--- config.mk ---
export PLATFORM = asap7
export DESIGN_NAME = cpu_sequencer
export DESIGN_NICKNAME = d
export VERILOG_FILES = /design/src/rtl/cpu_pkg.sv /design/src/rtl/sat_counter.sv /design/src/rtl/cpu_sequencer.sv
export SDC_FILE = /design/constraint.sdc
export NUM_CORES = 1
export LEC_CHECK = 0
export BUFFER_PORTS_ARGS = -buffer_cell BUFx4_ASAP7_75t_R
export CORE_MARGIN = 0.5
export CORE_UTILIZATION = 41
export CORNER = TC
export CTS_CLUSTER_DIAMETER = 20
export DETAILED_ROUTE_END_ITERATION = 6
export SYNTH_ARGS = -nofsm -noshare
export SYNTH_HDL_FRONTEND = slang
export SYNTH_HIERARCHICAL = 1
export SYNTH_MINIMUM_KEEP_SIZE = 0
export SYNTH_SLANG_ARGS = --single-unit
--- constraint.sdc ---
# times in ps, capacitances in fF
create_clock -name clk -period 1025 [get_ports clk]
set_input_delay 0 -clock clk [delete_from_list [all_inputs] [get_ports clk]]
set_output_delay 0 -clock clk [all_outputs]
set_load 2 [all_outputs]
--- src/rtl/cpu_pkg.sv ---
// Shared FSM state encodings for the CPU sequencer, control unit and benches.
package cpu_pkg;

  typedef enum logic [2:0] {
    FETCH      = 3'b000,
    DECODE     = 3'b001,
    EXECUTE    = 3'b010,
    MEMORY     = 3'b011,
    WRITEBACK  = 3'b100,
    HALT_STATE = 3'b101,
    IDLE       = 3'b110,
    ILLEGAL    = 3'b111
  } state_e;

  // An instruction is complete once the FSM lands back in FETCH or stops in HALT_STATE.
  function automatic logic ends_instr(input state_e s);
    return (s == FETCH) || (s == HALT_STATE);
  endfunction

endpackage

--- src/rtl/sat_counter.sv ---
// Up-counter with synchronous clear that sticks at all-ones instead of wrapping.
module sat_counter #(
  parameter int unsigned W = 16
) (
  input  logic         clk,
  input  logic         clear,
  input  logic         en,
  output logic [W-1:0] q
);

  localparam logic [W-1:0] ONE = W'(1);

  always_ff @(posedge clk) begin
    if (clear) begin
      q <= '0;
    end else if (en && (q != '1)) begin
      q <= q + ONE;
    end
  end

endmodule

--- src/rtl/cpu_sequencer.sv ---
// Sequential core for the control_unit: state/IR/ZF registers, run/step debug
// handshake, sticky halt/error flags and saturating activity counters.
module cpu_sequencer
  import cpu_pkg::*;
#(
  parameter int unsigned CNT_W = 16
) (
  input  logic             clk,
  input  logic             reset,
  input  logic [2:0]       next_state,
  input  logic             ir_we,
  input  logic             zf_we,
  input  logic             halt,
  input  logic [7:0]       mem_rdata,
  input  logic             alu_zero,
  input  logic             run,
  input  logic             step_req,
  output logic [2:0]       state,
  output logic [7:0]       instr,
  output logic             zf,
  output logic             cycle_en,
  output logic             step_ack,
  output logic             halted,
  output logic             err,
  output logic [CNT_W-1:0] cycle_count,
  output logic [CNT_W-1:0] instr_count
);

  state_e     state_q, state_d, ns;
  logic [7:0] instr_q;
  logic       zf_q, halted_q, err_q, step_ack_q, step_busy_q;
  logic       ns_illegal, instr_en;

  always_comb begin
    ns         = state_e'(next_state);
    ns_illegal = (ns == ILLEGAL);
    if (halt || ns == HALT_STATE) begin
      state_d = HALT_STATE;
    end else if (ns_illegal) begin
      state_d = FETCH;
    end else begin
      state_d = ns;
    end
  end

  // step_busy tracks "mid-instruction" in both modes so a run->step switch
  // can finish the current instruction before parking in FETCH.
  always_comb begin
    cycle_en = 1'b0;
    if (!halted_q && state_q != HALT_STATE) begin
      cycle_en = run || step_busy_q || (state_q == FETCH && step_req);
    end
  end

  always_ff @(posedge clk) begin
    if (reset) begin
      state_q     <= FETCH;
      instr_q     <= '0;
      zf_q        <= 1'b0;
      halted_q    <= 1'b0;
      err_q       <= 1'b0;
      step_ack_q  <= 1'b0;
      step_busy_q <= 1'b0;
    end else begin
      step_ack_q <= 1'b0;
      if (cycle_en) begin
        state_q     <= state_d;
        step_busy_q <= !ends_instr(state_d);
        if (ns_illegal) err_q <= 1'b1;
        if (state_d == HALT_STATE) halted_q <= 1'b1;
        if (ir_we) instr_q <= mem_rdata;
        if (zf_we) zf_q <= alu_zero;
        if (!run && ends_instr(state_d)) step_ack_q <= 1'b1;
      end
    end
  end

  assign instr_en = ir_we && cycle_en;

  sat_counter #(.W(CNT_W)) u_cycle_cnt (
    .clk   (clk),
    .clear (reset),
    .en    (cycle_en),
    .q     (cycle_count)
  );

  sat_counter #(.W(CNT_W)) u_instr_cnt (
    .clk   (clk),
    .clear (reset),
    .en    (instr_en),
    .q     (instr_count)
  );

  assign state    = state_q;
  assign instr    = instr_q;
  assign zf       = zf_q;
  assign step_ack = step_ack_q;
  assign halted   = halted_q;
  assign err      = err_q;

endmodule

==> flow_summary.ini, run 1 <==
[yosys]
synthTopCellsByArea = DFFHQNx1 37%, XNOR2x1 8.3%, NOR2x2 6.9%
syn_area_um2 = 38.11
ys_ff_latch = 48
yosysTopAreaCell = DFFHQNx1
synth.net_count = 304
ys_seq_area_share_pct = 36.73
syn_avg_cell_area_um2 = 0.1337
synth_top_cell_area_share_pct = 36.73
netlist_instances = 285
synth_cell_types = 30
yosys_warnings = 34

[clock_tree]
cts_setup_buffers = 0
cts_tree = done
cts_root_buf = BUFx2
cts_buffers = 5
clockBufferDepth = 2
clock-sinks = 48
cts_hold_buffers = 25
clk_latency_ps = 57
htreeDepth = 2
cts_resized = 0
clkTransAtPathRegs_ps = 42

[global_routing]
grt_pass1_wl_mm = 1.116
grt_max_degree = 36
track_usage_pct = 7.518
overflow = 0
grt_pass1_vias = 2653

[min_path]
min_path_cells = 4
hold_path.class = in2reg

[cells_and_area]
instances_no_fill = 443
syn2layout_area_growth_pct = 27.20
final_core_util_pct = 53.67
n_antenna_cell = 0
finalNetCount = 391
layout-drive-gt1-share_pct = 43.16

[sta]
fin_crit_sh_pct = 34.83
setup_viol = 0
hold_slack_ps = 5.616
fin_ws_ps = 667.9
rsz0062_at_grt = no
skew_ps = 5.895
drv_slew = 0
final-hold-violation-count = 0
totalNegativeSetupSlack_ps = 0
slew_headroom_pct = 52.55
fmax_ghz = 2.801
fin_crit_ps = 357.1
worstMarginPinSlew_ps = 151.9

[flow_run]
maxCapViolCount = 0

[floorplan]
coreArea_um2 = 90.32
dieWidth_um = 10.64
boundaryPins = 67
initial_core_util_pct = 42.20
std_cell_rows = 35
die_area_um2 = 113.2
die_h_um = 10.64

[run_status]
status = completed

[power_and_ir_drop]
power_density_nw_per_um2 = 2574
power.leakage_nw = 46.76
peakVddDrop_mv = 0.7509

[detailed_routing]
finalWirelength_um = 651
wl_per_cell_um = 1.470
viasPerCell = 5.910
drc = 0
ant_nets = 0
drtIter0Drc = 30
vias = 2618
first_pass_iters = 3

[placed_design]
place_ws_ps = 675.2
gp_congestion = 0.5353
post-dp-hpwl_um = 486.3
post-place-cells = 410
io_buffers = 66

[worst_setup_path]
startpoint_type = flip-flop
crit_required_ps = 1066
critPathArrivalTime_ps = 398
endpoint_kind = flip-flop
crit_path_max_fanout = 15
rr_worst_depth = 8
crit_type = reg2reg
[power breakdown]
| group | leakage (nW) | switching [mW] | internal, mW |
|---|---|---|---|
| clock network | 1.09 | 0.0177 | 0.0149 |
| logic | 35.1 | 0.0150 | 0.0147 |
| registers | 10.6 | 0.00262 | 0.0599 |
[metrics by stage]
stage | instance area, um^2 | power [mW]
2_1_floorplan | 38.11 | 0.08542
3_3_place_gp | 45.77 | 0.09333
3_5_place_dp | 45.77 | 0.09336
4_1_cts | 48.48 | 0.1258
5_1_grt | 48.48 | 0.1286
6_report | 48.48 | 0.1248
[flip-flops by register name (all words and copies together) (netlist names)]
name / flops
halted: 1
err: 1
step_ack: 1
instr: 8
zf: 1
u_instr_cnt/q: 16
u_cycle_cnt/q: 16
state: 3
step_busy_q: 1
[area by class of cell]
| type | count | area [um^2] |
|---|---|---|
| clock buffers | 8 | 0.8894 |
| fillers | 508 | 41.84 |
| inverters | 52 | 2.362 |
| multi-input cells | 174 | 20.63 |
| flip-flops and latches | 48 | 14.00 |
| well taps | 70 | 2.041 |
| repair buffers | 91 | 8.558 |
[final timing paths]
check / start / endpoint / slack, ps
worst max-delay path: state[0]$_SDFFE_PP0P_ / u_cycle_cnt/q[14]$_SDFFE_PP0P_ / 668
worst min-delay path: halt / halted$_SDFFE_PP0P_ / 6
worst max register to register: state[0]$_SDFFE_PP0P_ / u_cycle_cnt/q[14]$_SDFFE_PP0P_ / 668
worst min register to register: u_instr_cnt/q[15]$_SDFFE_PP0P_ / u_instr_cnt/q[15]$_SDFFE_PP0P_ / 66
[placed cells by master (no fill, tap or decap)]
| cell type | Yosys | routed |
|---|---|---|
| AOI211x1 | 1 | 1 |
| AND5x1 | 5 | 5 |
| OA21x2 | 3 | 3 |
| AND3x2 | 4 | 4 |
| DFFHQNx1 | 48 | 48 |
| AND4x2 | 10 | 10 |
| NOR3x1 | 5 | 5 |
| XNOR2x1 | 18 | 18 |
| INVx5 | 1 | 1 |
| BUFx4 | 0 | 66 |
| AND4x1 | 7 | 7 |
| OA211x2 | 10 | 10 |
| NOR2x1 | 24 | 24 |
| OR4x1 | 6 | 6 |
| BUFx2 | 5 | 30 |
| OR5x1 | 2 | 2 |
| BUFx4f | 0 | 1 |
| BUFx10 | 0 | 2 |
| AND3x1 | 12 | 12 |
| AND2x4 | 1 | 1 |
| AO22x2 | 2 | 2 |
| OR3x1 | 12 | 12 |
| NAND2x1 | 6 | 6 |
| OR3x2 | 2 | 2 |
| XNOR2x2 | 8 | 8 |
| NOR2x2 | 18 | 18 |
| INVx2 | 2 | 2 |
| INVx1 | 49 | 49 |
| AO21x1 | 8 | 8 |
| AOI21x1 | 9 | 9 |
| NAND3x2 | 1 | 1 |
[cells in the mapped netlist]
cell type   n
AND3x2      4
BUFx6f      4
BUFx2       5
INVx5       1
AND3x1     12
NOR3x1      5
INVx2       2
AOI211x1    1
NAND3x2     1
AND5x1      5
XNOR2x1    18
AO21x1      8
NAND2x1     6
AOI21x1     9
AND4x2     10
AND2x4      1
OA211x2    10
NOR2x1     24
AND4x1      7
OR4x1       6
NOR2x2     18
OR3x2       2
XNOR2x2     8
AO22x2      2
DFFHQNx1   48
BUFx3       2
OA21x2      3
OR3x1      12
INVx1      49
OR5x1       2
[metal layers]
layer / GRT usage [%] / wire length [um]
M3: 15.08 / 320
M7: 0 / 0
M2: 16.25 / 263
M6: 0 / 0
M5: 2.246 / 23
M4: 3.072 / 45
[worst max-delay path, stage by stage (launching register included)]
cell      delay, ps
DFFHQNx1         76
AND4x2           46
OR3x2            34
NAND3x2          19
INVx5            22
AND5x1           51
AND5x1           46
XNOR2x2          37
NOR2x1            9
[cells by family after synthesis]
group	share of synthesized area [%]
simple gates	32.82
buf+inv	9.143
flops	36.73
compound gates	9.679
xor+xnor	11.63
Power figures use the tool's default switching activity.
==> run 2: changes to the inputs <==
--- a/config.mk
+++ b/config.mk
@@ -11,6 +11,7 @@
 export CORNER = TC
 export CTS_CLUSTER_DIAMETER = 20
 export DETAILED_ROUTE_END_ITERATION = 6
+export PLACE_DENSITY = 0.67
 export SYNTH_ARGS = -nofsm -noshare
 export SYNTH_HDL_FRONTEND = slang
 export SYNTH_HIERARCHICAL = 1
==> constraint.sdc (replaced) <==
# times in ps, capacitances in fF
create_clock -name clk -period 310 [get_ports clk]
set_input_delay 0 -clock clk [delete_from_list [all_inputs] [get_ports clk]]
set_output_delay 0 -clock clk [all_outputs]
set_load 2 [all_outputs]
==> run 2 against run 1 <==
Net effect:
- clock skew shrank 0.17 ps
- setup slack lost 660 ps
- combinational power grew to 3.9 times the previous value
- via count grew 4.3%
- flip-flop and latch count is the same
- count of clock-buffer cells in the layout shrank 1
- wire length grew 1.7%
- first-iteration DRC count grew 87%
- die area is the same
- critical path depth is the same
- critical path type unchanged
- largest power group unchanged
==> flow_summary.ini, run 2 (synthesis results as in run 1) <==
[run_status]
status = completed

[global_routing]
track_usage_pct = 7.487
grtUsagem2_pct = 17.64
grt_pass1_wl_mm = 1.109
grt_pass1_vias = 2588
grt_max_degree = 20
grt_use_m4_pct = 2.277
grtUsagem3_pct = 14.36
grt_busiest_layer = M2
overflow = 0

[sta]
drv_slew = 0
setup_viol = 0
hold_slack_ps = 3.472
fin_ws_ps = 4.149
fmax_ghz = 3.270
worstMarginPinSlew_ps = 114.7
skew_ps = 5.726
final-hold-violation-count = 0
slew_headroom_pct = 64.14
fin_crit_ps = 305.9
fin_crit_sh_pct = 98.66

[worst_setup_path]
endpoint_kind = flip-flop
startpoint_type = flip-flop
worstPathCellList = AND4x2 > OR3x2 > NAND3x2 > INVx5 > AND5x2 > AND5x1 > XNOR2x2 > NOR2x1
crit_family = simple AND/OR/NAND/NOR gates
r2r-start = state[0]$_SDFFE_PP0P_
crit_type = reg2reg
path_depth = 8
reg2reg_slack_ps = 4
crit_path_max_fanout = 4
crit_slowest_cell = DFFHQNx1
reg2reg_to = u_cycle_cnt/q[14]$_SDFFE_PP0P_
cp_num_buf_inv = 1
critPathMaxStageDelay_ps = 62
crit_required_ps = 349
critPathArrivalTime_ps = 345
rr_worst_depth = 8

[detailed_routing]
drtIter0Drc = 56
finalWirelength_um = 662
wl_m4_um = 48
viasPerCell = 5.987
vias = 2730
wl_per_cell_um = 1.452
wl_m3_um = 311
first_pass_iters = 4
ant_nets = 0
wl_m2_um = 279
drc = 0

[floorplan]
initial_core_util_pct = 42.20
std_cell_rows = 35
die_area_um2 = 113.2
coreArea_um2 = 90.32
die_h_um = 10.64
boundaryPins = 67
dieWidth_um = 10.64

[placed_design]
post-place-cells = 418
gp_congestion = 0.5419
io_buffers = 66
place_ws_ps = 4.443
post-dp-hpwl_um = 507.3

[clock_tree]
clock-sinks = 48
cts_tree = done
clk_latency_ps = 55
cts_root_buf = BUFx2
htreeDepth = 2
cts_buffers = 5
clkTransAtPathRegs_ps = 41
clockBufferDepth = 2

[cells_and_area]
n_antenna_cell = 0
layout_commonest_cell = BUFx4
instances_no_fill = 456
final_core_util_pct = 55.35
syn2layout_area_growth_pct = 31.18
finalNetCount = 405
layout-drive-gt1-share_pct = 45.85
mostFrequentLayoutCells = 66 x BUFx4, 49 x INVx1, 48 x DFFHQNx1

[flow_run]
maxCapViolCount = 0

[min_path]
min_from = reset
min_path_cells = 3
holdPathEnd = u_instr_cnt/q[5]$_SDFFE_PP0P_
hold_path.class = in2reg

[power_and_ir_drop]
peakVddDrop_mv = 1.902
intPower_uw = 286.3
pwr-share-clk_pct = 20.6
power_density_nw_per_um2 = 8058
pwr-share-comb_pct = 28.9
seqPwrFrac_pct = 50.5
power_uw = 402.8
power.leakage_nw = 48.68
swShare_pct = 28.92
netSwitchingPower_uw = 116.5
run 2: cell count changes in the layout (fill, tap and decap cells not counted):
cell    change
BUFx3      +12
AND5x1      -2
AND5x2      +2
BUFx10      -2
BUFx6f      +2
AND3x1      -1
AND3x4      +1
BUFx4f      +1
run 2: worst max-delay path by stage:
stage	startpoint	to	slack [ps]
2_1_floorplan	state[0]$_SDFFE_PP0P_	u_cycle_cnt/q[14]$_SDFFE_PP0P_	-33
3_3_place_gp	state[1]$_SDFFE_PP0P_	u_cycle_cnt/q[14]$_SDFFE_PP0P_	7
3_5_place_dp	state[1]$_SDFFE_PP0P_	u_cycle_cnt/q[14]$_SDFFE_PP0P_	4
4_1_cts	state[1]$_SDFFE_PP0P_	u_instr_cnt/q[14]$_SDFFE_PP0P_	1
5_1_grt	state[0]$_SDFFE_PP0P_	u_cycle_cnt/q[14]$_SDFFE_PP0P_	-2
6_report	state[0]$_SDFFE_PP0P_	u_cycle_cnt/q[14]$_SDFFE_PP0P_	4
run 2: what timing repair did:
action | in CTS | in global routing
hold endpoints to repair | 31 | 0
setup buffers | 1 | 5
pin swaps | 1 | 5
resized for setup | 0 | 0
hold buffers | 25 | 0
cloned | 0 | 0
endpoints found under the setup margin | 1 | 8
run 2: worst reg2reg max path: stages, from the launching register on:
cell,delay [ps]
DFFHQNx1,62
AND4x2,40
OR3x2,28
NAND3x2,17
INVx5,12
AND5x2,43
AND5x1,42
XNOR2x2,38
NOR2x1,10
run 2: power by group through the flow:
stage	Combinational, mW	Clock [mW]	Sequential [mW]
finish	0.116	0.0829	0.203
global route	0.121	0.0906	0.204
CTS	0.112	0.0860	0.204
detailed placement	0.104	0	0.212
global placement	0.104	0	0.212
floorplan	0.0719	0	0.213
run 2: through the flow:
stage	TNS [ps]	instance area, um^2
4_1_cts	0	49.56
5_1_grt	-1.502	49.99
2_1_floorplan	-151.0	38.70
6_report	0	49.99
3_5_place_dp	0	46.99
3_3_place_gp	0	46.99
run 2: cell type report:
type	count	area [um^2]
multi-input combinational	174	21.10
inverter	52	2.362
timing repair buffer	105	9.900
clock buffer	7	0.5978
tap	70	2.041
fill	488	40.33
sequential	48	14.00
run 2: metal layers:
layer / vias up / part of all wire [%]
M3: 141 / 47
M6: 0 / 0
M2: 1440 / 42
M1: 1111 / -
M5: 0 / 3.5
M7: - / 0
M4: 38 / 7.3
==> run 3: changes to the inputs <==
--- a/config.mk
+++ b/config.mk
@@ -5,13 +5,13 @@
 export SDC_FILE = /design/constraint.sdc
 export NUM_CORES = 1
 export LEC_CHECK = 0
-export BUFFER_PORTS_ARGS = -buffer_cell BUFx4_ASAP7_75t_R
 export CORE_MARGIN = 0.5
 export CORE_UTILIZATION = 41
 export CORNER = TC
 export CTS_CLUSTER_DIAMETER = 20
 export DETAILED_ROUTE_END_ITERATION = 6
-export PLACE_DENSITY = 0.67
+export DONT_BUFFER_PORTS = 1
+export HOLD_SLACK_MARGIN = 15.0
 export SYNTH_ARGS = -nofsm -noshare
 export SYNTH_HDL_FRONTEND = slang
 export SYNTH_HIERARCHICAL = 1
==> constraint.sdc (replaced) <==
# times in ps, capacitances in fF
create_clock -name clk -period 360 [get_ports clk]
set_input_delay 0 -clock clk [delete_from_list [all_inputs] [get_ports clk]]
set_output_delay 0 -clock clk [all_outputs]
set_load 2 [all_outputs]
==> run 3 against run 2 <==
Net effect:
- first-iteration DRC count is 14% higher
- clock skew fell by 0.41 ps
- via count is 3.4% lower
- setup slack better by 16 ps
- global-route usage grew 0.53 points
- sequential power shrank 13%
- largest cell class unchanged
- largest power group unchanged
==> flow_summary.ini, run 3 (synthesis results as in run 1) <==
[cells_and_area]
mostFrequentLayoutCells = 75 x BUFx2, 49 x INVx1, 48 x DFFHQNx1
instances_no_fill = 427
layout_commonest_cell = BUFx2
layout-drive-gt1-share_pct = 40.62
finalNetCount = 375
n_antenna_cell = 0
final_core_util_pct = 50.27
final_area_um2 = 45.40
syn2layout_area_growth_pct = 19.13
nFillCells = 462

[global_routing]
grt_max_degree = 34
track_usage_pct = 8.021
overflow = 0
grt_pass1_wl_mm = 1.171
grt_pass1_vias = 2606

[power_and_ir_drop]
power.leakage_nw = 39.18
power_density_nw_per_um2 = 7393
power_uw = 335.6
peakVddDrop_mv = 2.365

[clock_tree]
cts_buffers = 5
htreeDepth = 2
clkTransAtPathRegs_ps = 43
clockBufferDepth = 2
cts_tree = done
cts_root_buf = BUFx2
clock-sinks = 48
clk_latency_ps = 56

[placed_design]
io_buffers = 0
post-dp-hpwl_um = 473.3
post-place-cells = 349
gp_congestion = 0.5280
place_area_um2 = 39.47

[sta]
drv_slew = 0
fin_crit_sh_pct = 94.43
rsz0062_at_grt = no
worstMarginPinSlew_ps = 121.0
totalNegativeSetupSlack_ps = 0
slew_headroom_pct = 62.18
skew_ps = 5.320
final-hold-violation-count = 0
setup_viol = 0
fin_crit_ps = 340.0
fmax_ghz = 2.942

[detailed_routing]
vias = 2638
first_pass_iters = 4
drc = 0
ant_nets = 0
drtIter0Drc = 64
finalWirelength_um = 703
wl_per_cell_um = 1.646
viasPerCell = 6.178

[floorplan]
std_cell_rows = 35
boundaryPins = 67
die_h_um = 10.64
dieWidth_um = 10.64
coreArea_um2 = 90.32
die_area_um2 = 113.2
initial_core_util_pct = 42.20

[worst_setup_path]
worstPathCellList = AND4x2 > OR3x2 > NAND3x2 > INVx5 > AND5x1 > AND5x1 > XNOR2x2 > NOR2x1
crit_family = simple AND/OR/NAND/NOR gates
critPathMaxStageDelay_ps = 71
crit_type = reg2reg
crit_required_ps = 402
crit_path_max_fanout = 10
endpoint_kind = flip-flop
cp_num_buf_inv = 1
critPathArrivalTime_ps = 382
path_common_cell = AND5x1
startpoint_type = flip-flop
crit_slowest_cell = DFFHQNx1

[run_status]
status = completed

[flow_run]
maxCapViolCount = 0

[min_path]
hold_path.class = in2reg
-- run 3: power breakdown --
part,switching [mW],total (mW),internal (mW),leakage [nW]
combinational,0.0470,0.0857,0.0387,27.9
clock,0.0496,0.0742,0.0247,0.614
sequential,0.00522,0.176,0.170,10.6
-- run 3: what timing repair did --
item | 4_1_cts | 5_1_grt
hold buffers | 71 | 0
endpoints found under the hold margin | 48 | 0
setup buffers | 0 | 0
endpoints found under the setup margin | 0 | 1
-- run 3: metrics by stage --
| stage | hold slack, ps | setup slack [ps] |
|---|---|---|
| after floorplan | 7.567 | 1.914 |
| after global placement | -1.027 | 30.88 |
| after detailed placement | -0.5694 | 25.90 |
| after CTS | 18.56 | 1.298 |
| after global routing | 17.54 | 10.19 |
| final | 20.97 | 20.04 |
-- run 3: worst paths after layout --
check / start / end / slack, ps / depth (start not counted)
worst max-delay path: state[2]$_SDFFE_PP0P_ / u_cycle_cnt/q[14]$_SDFFE_PP0P_ / 20 / 8
worst min-delay path: mem_rdata[0] / instr[0]$_SDFFE_PP0P_ / 21 / 5
worst max register to register: state[2]$_SDFFE_PP0P_ / u_cycle_cnt/q[14]$_SDFFE_PP0P_ / 20 / 8
worst min register to register: u_cycle_cnt/q[14]$_SDFFE_PP0P_ / u_cycle_cnt/q[15]$_SDFFE_PP0P_ / 74 / 3
-- run 3: worst min-delay path, delay by kind of cell --
family | cells | cell delay [ps]
AND/OR/NAND/NOR | 1 | 13
AO/OA/AOI/OAI | 1 | 21
buffers and inverters | 3 | 45
-- run 3: layer usage --
layer / GRT usage (%) / vias to the layer above / wire [um]
M7: 0 / - / 0
M6: 0 / 0 / 0
M5: 1.946 / 0 / 30
M4: 3.542 / 37 / 66
M3: 16.27 / 132 / 337
M2: 17.28 / 1412 / 269
M1: - / 1057 / -
-- run 3: layout make-up --
cell class              count  area (um^2)  area share, %
repair buffers             75        5.745          12.65
multi-input cells         174        20.63          45.44
inverters                  52        2.362          5.202
well taps                  70        2.041          4.496
flip-flops and latches     48        14.00          30.83
clock buffers               8       0.6269          1.381
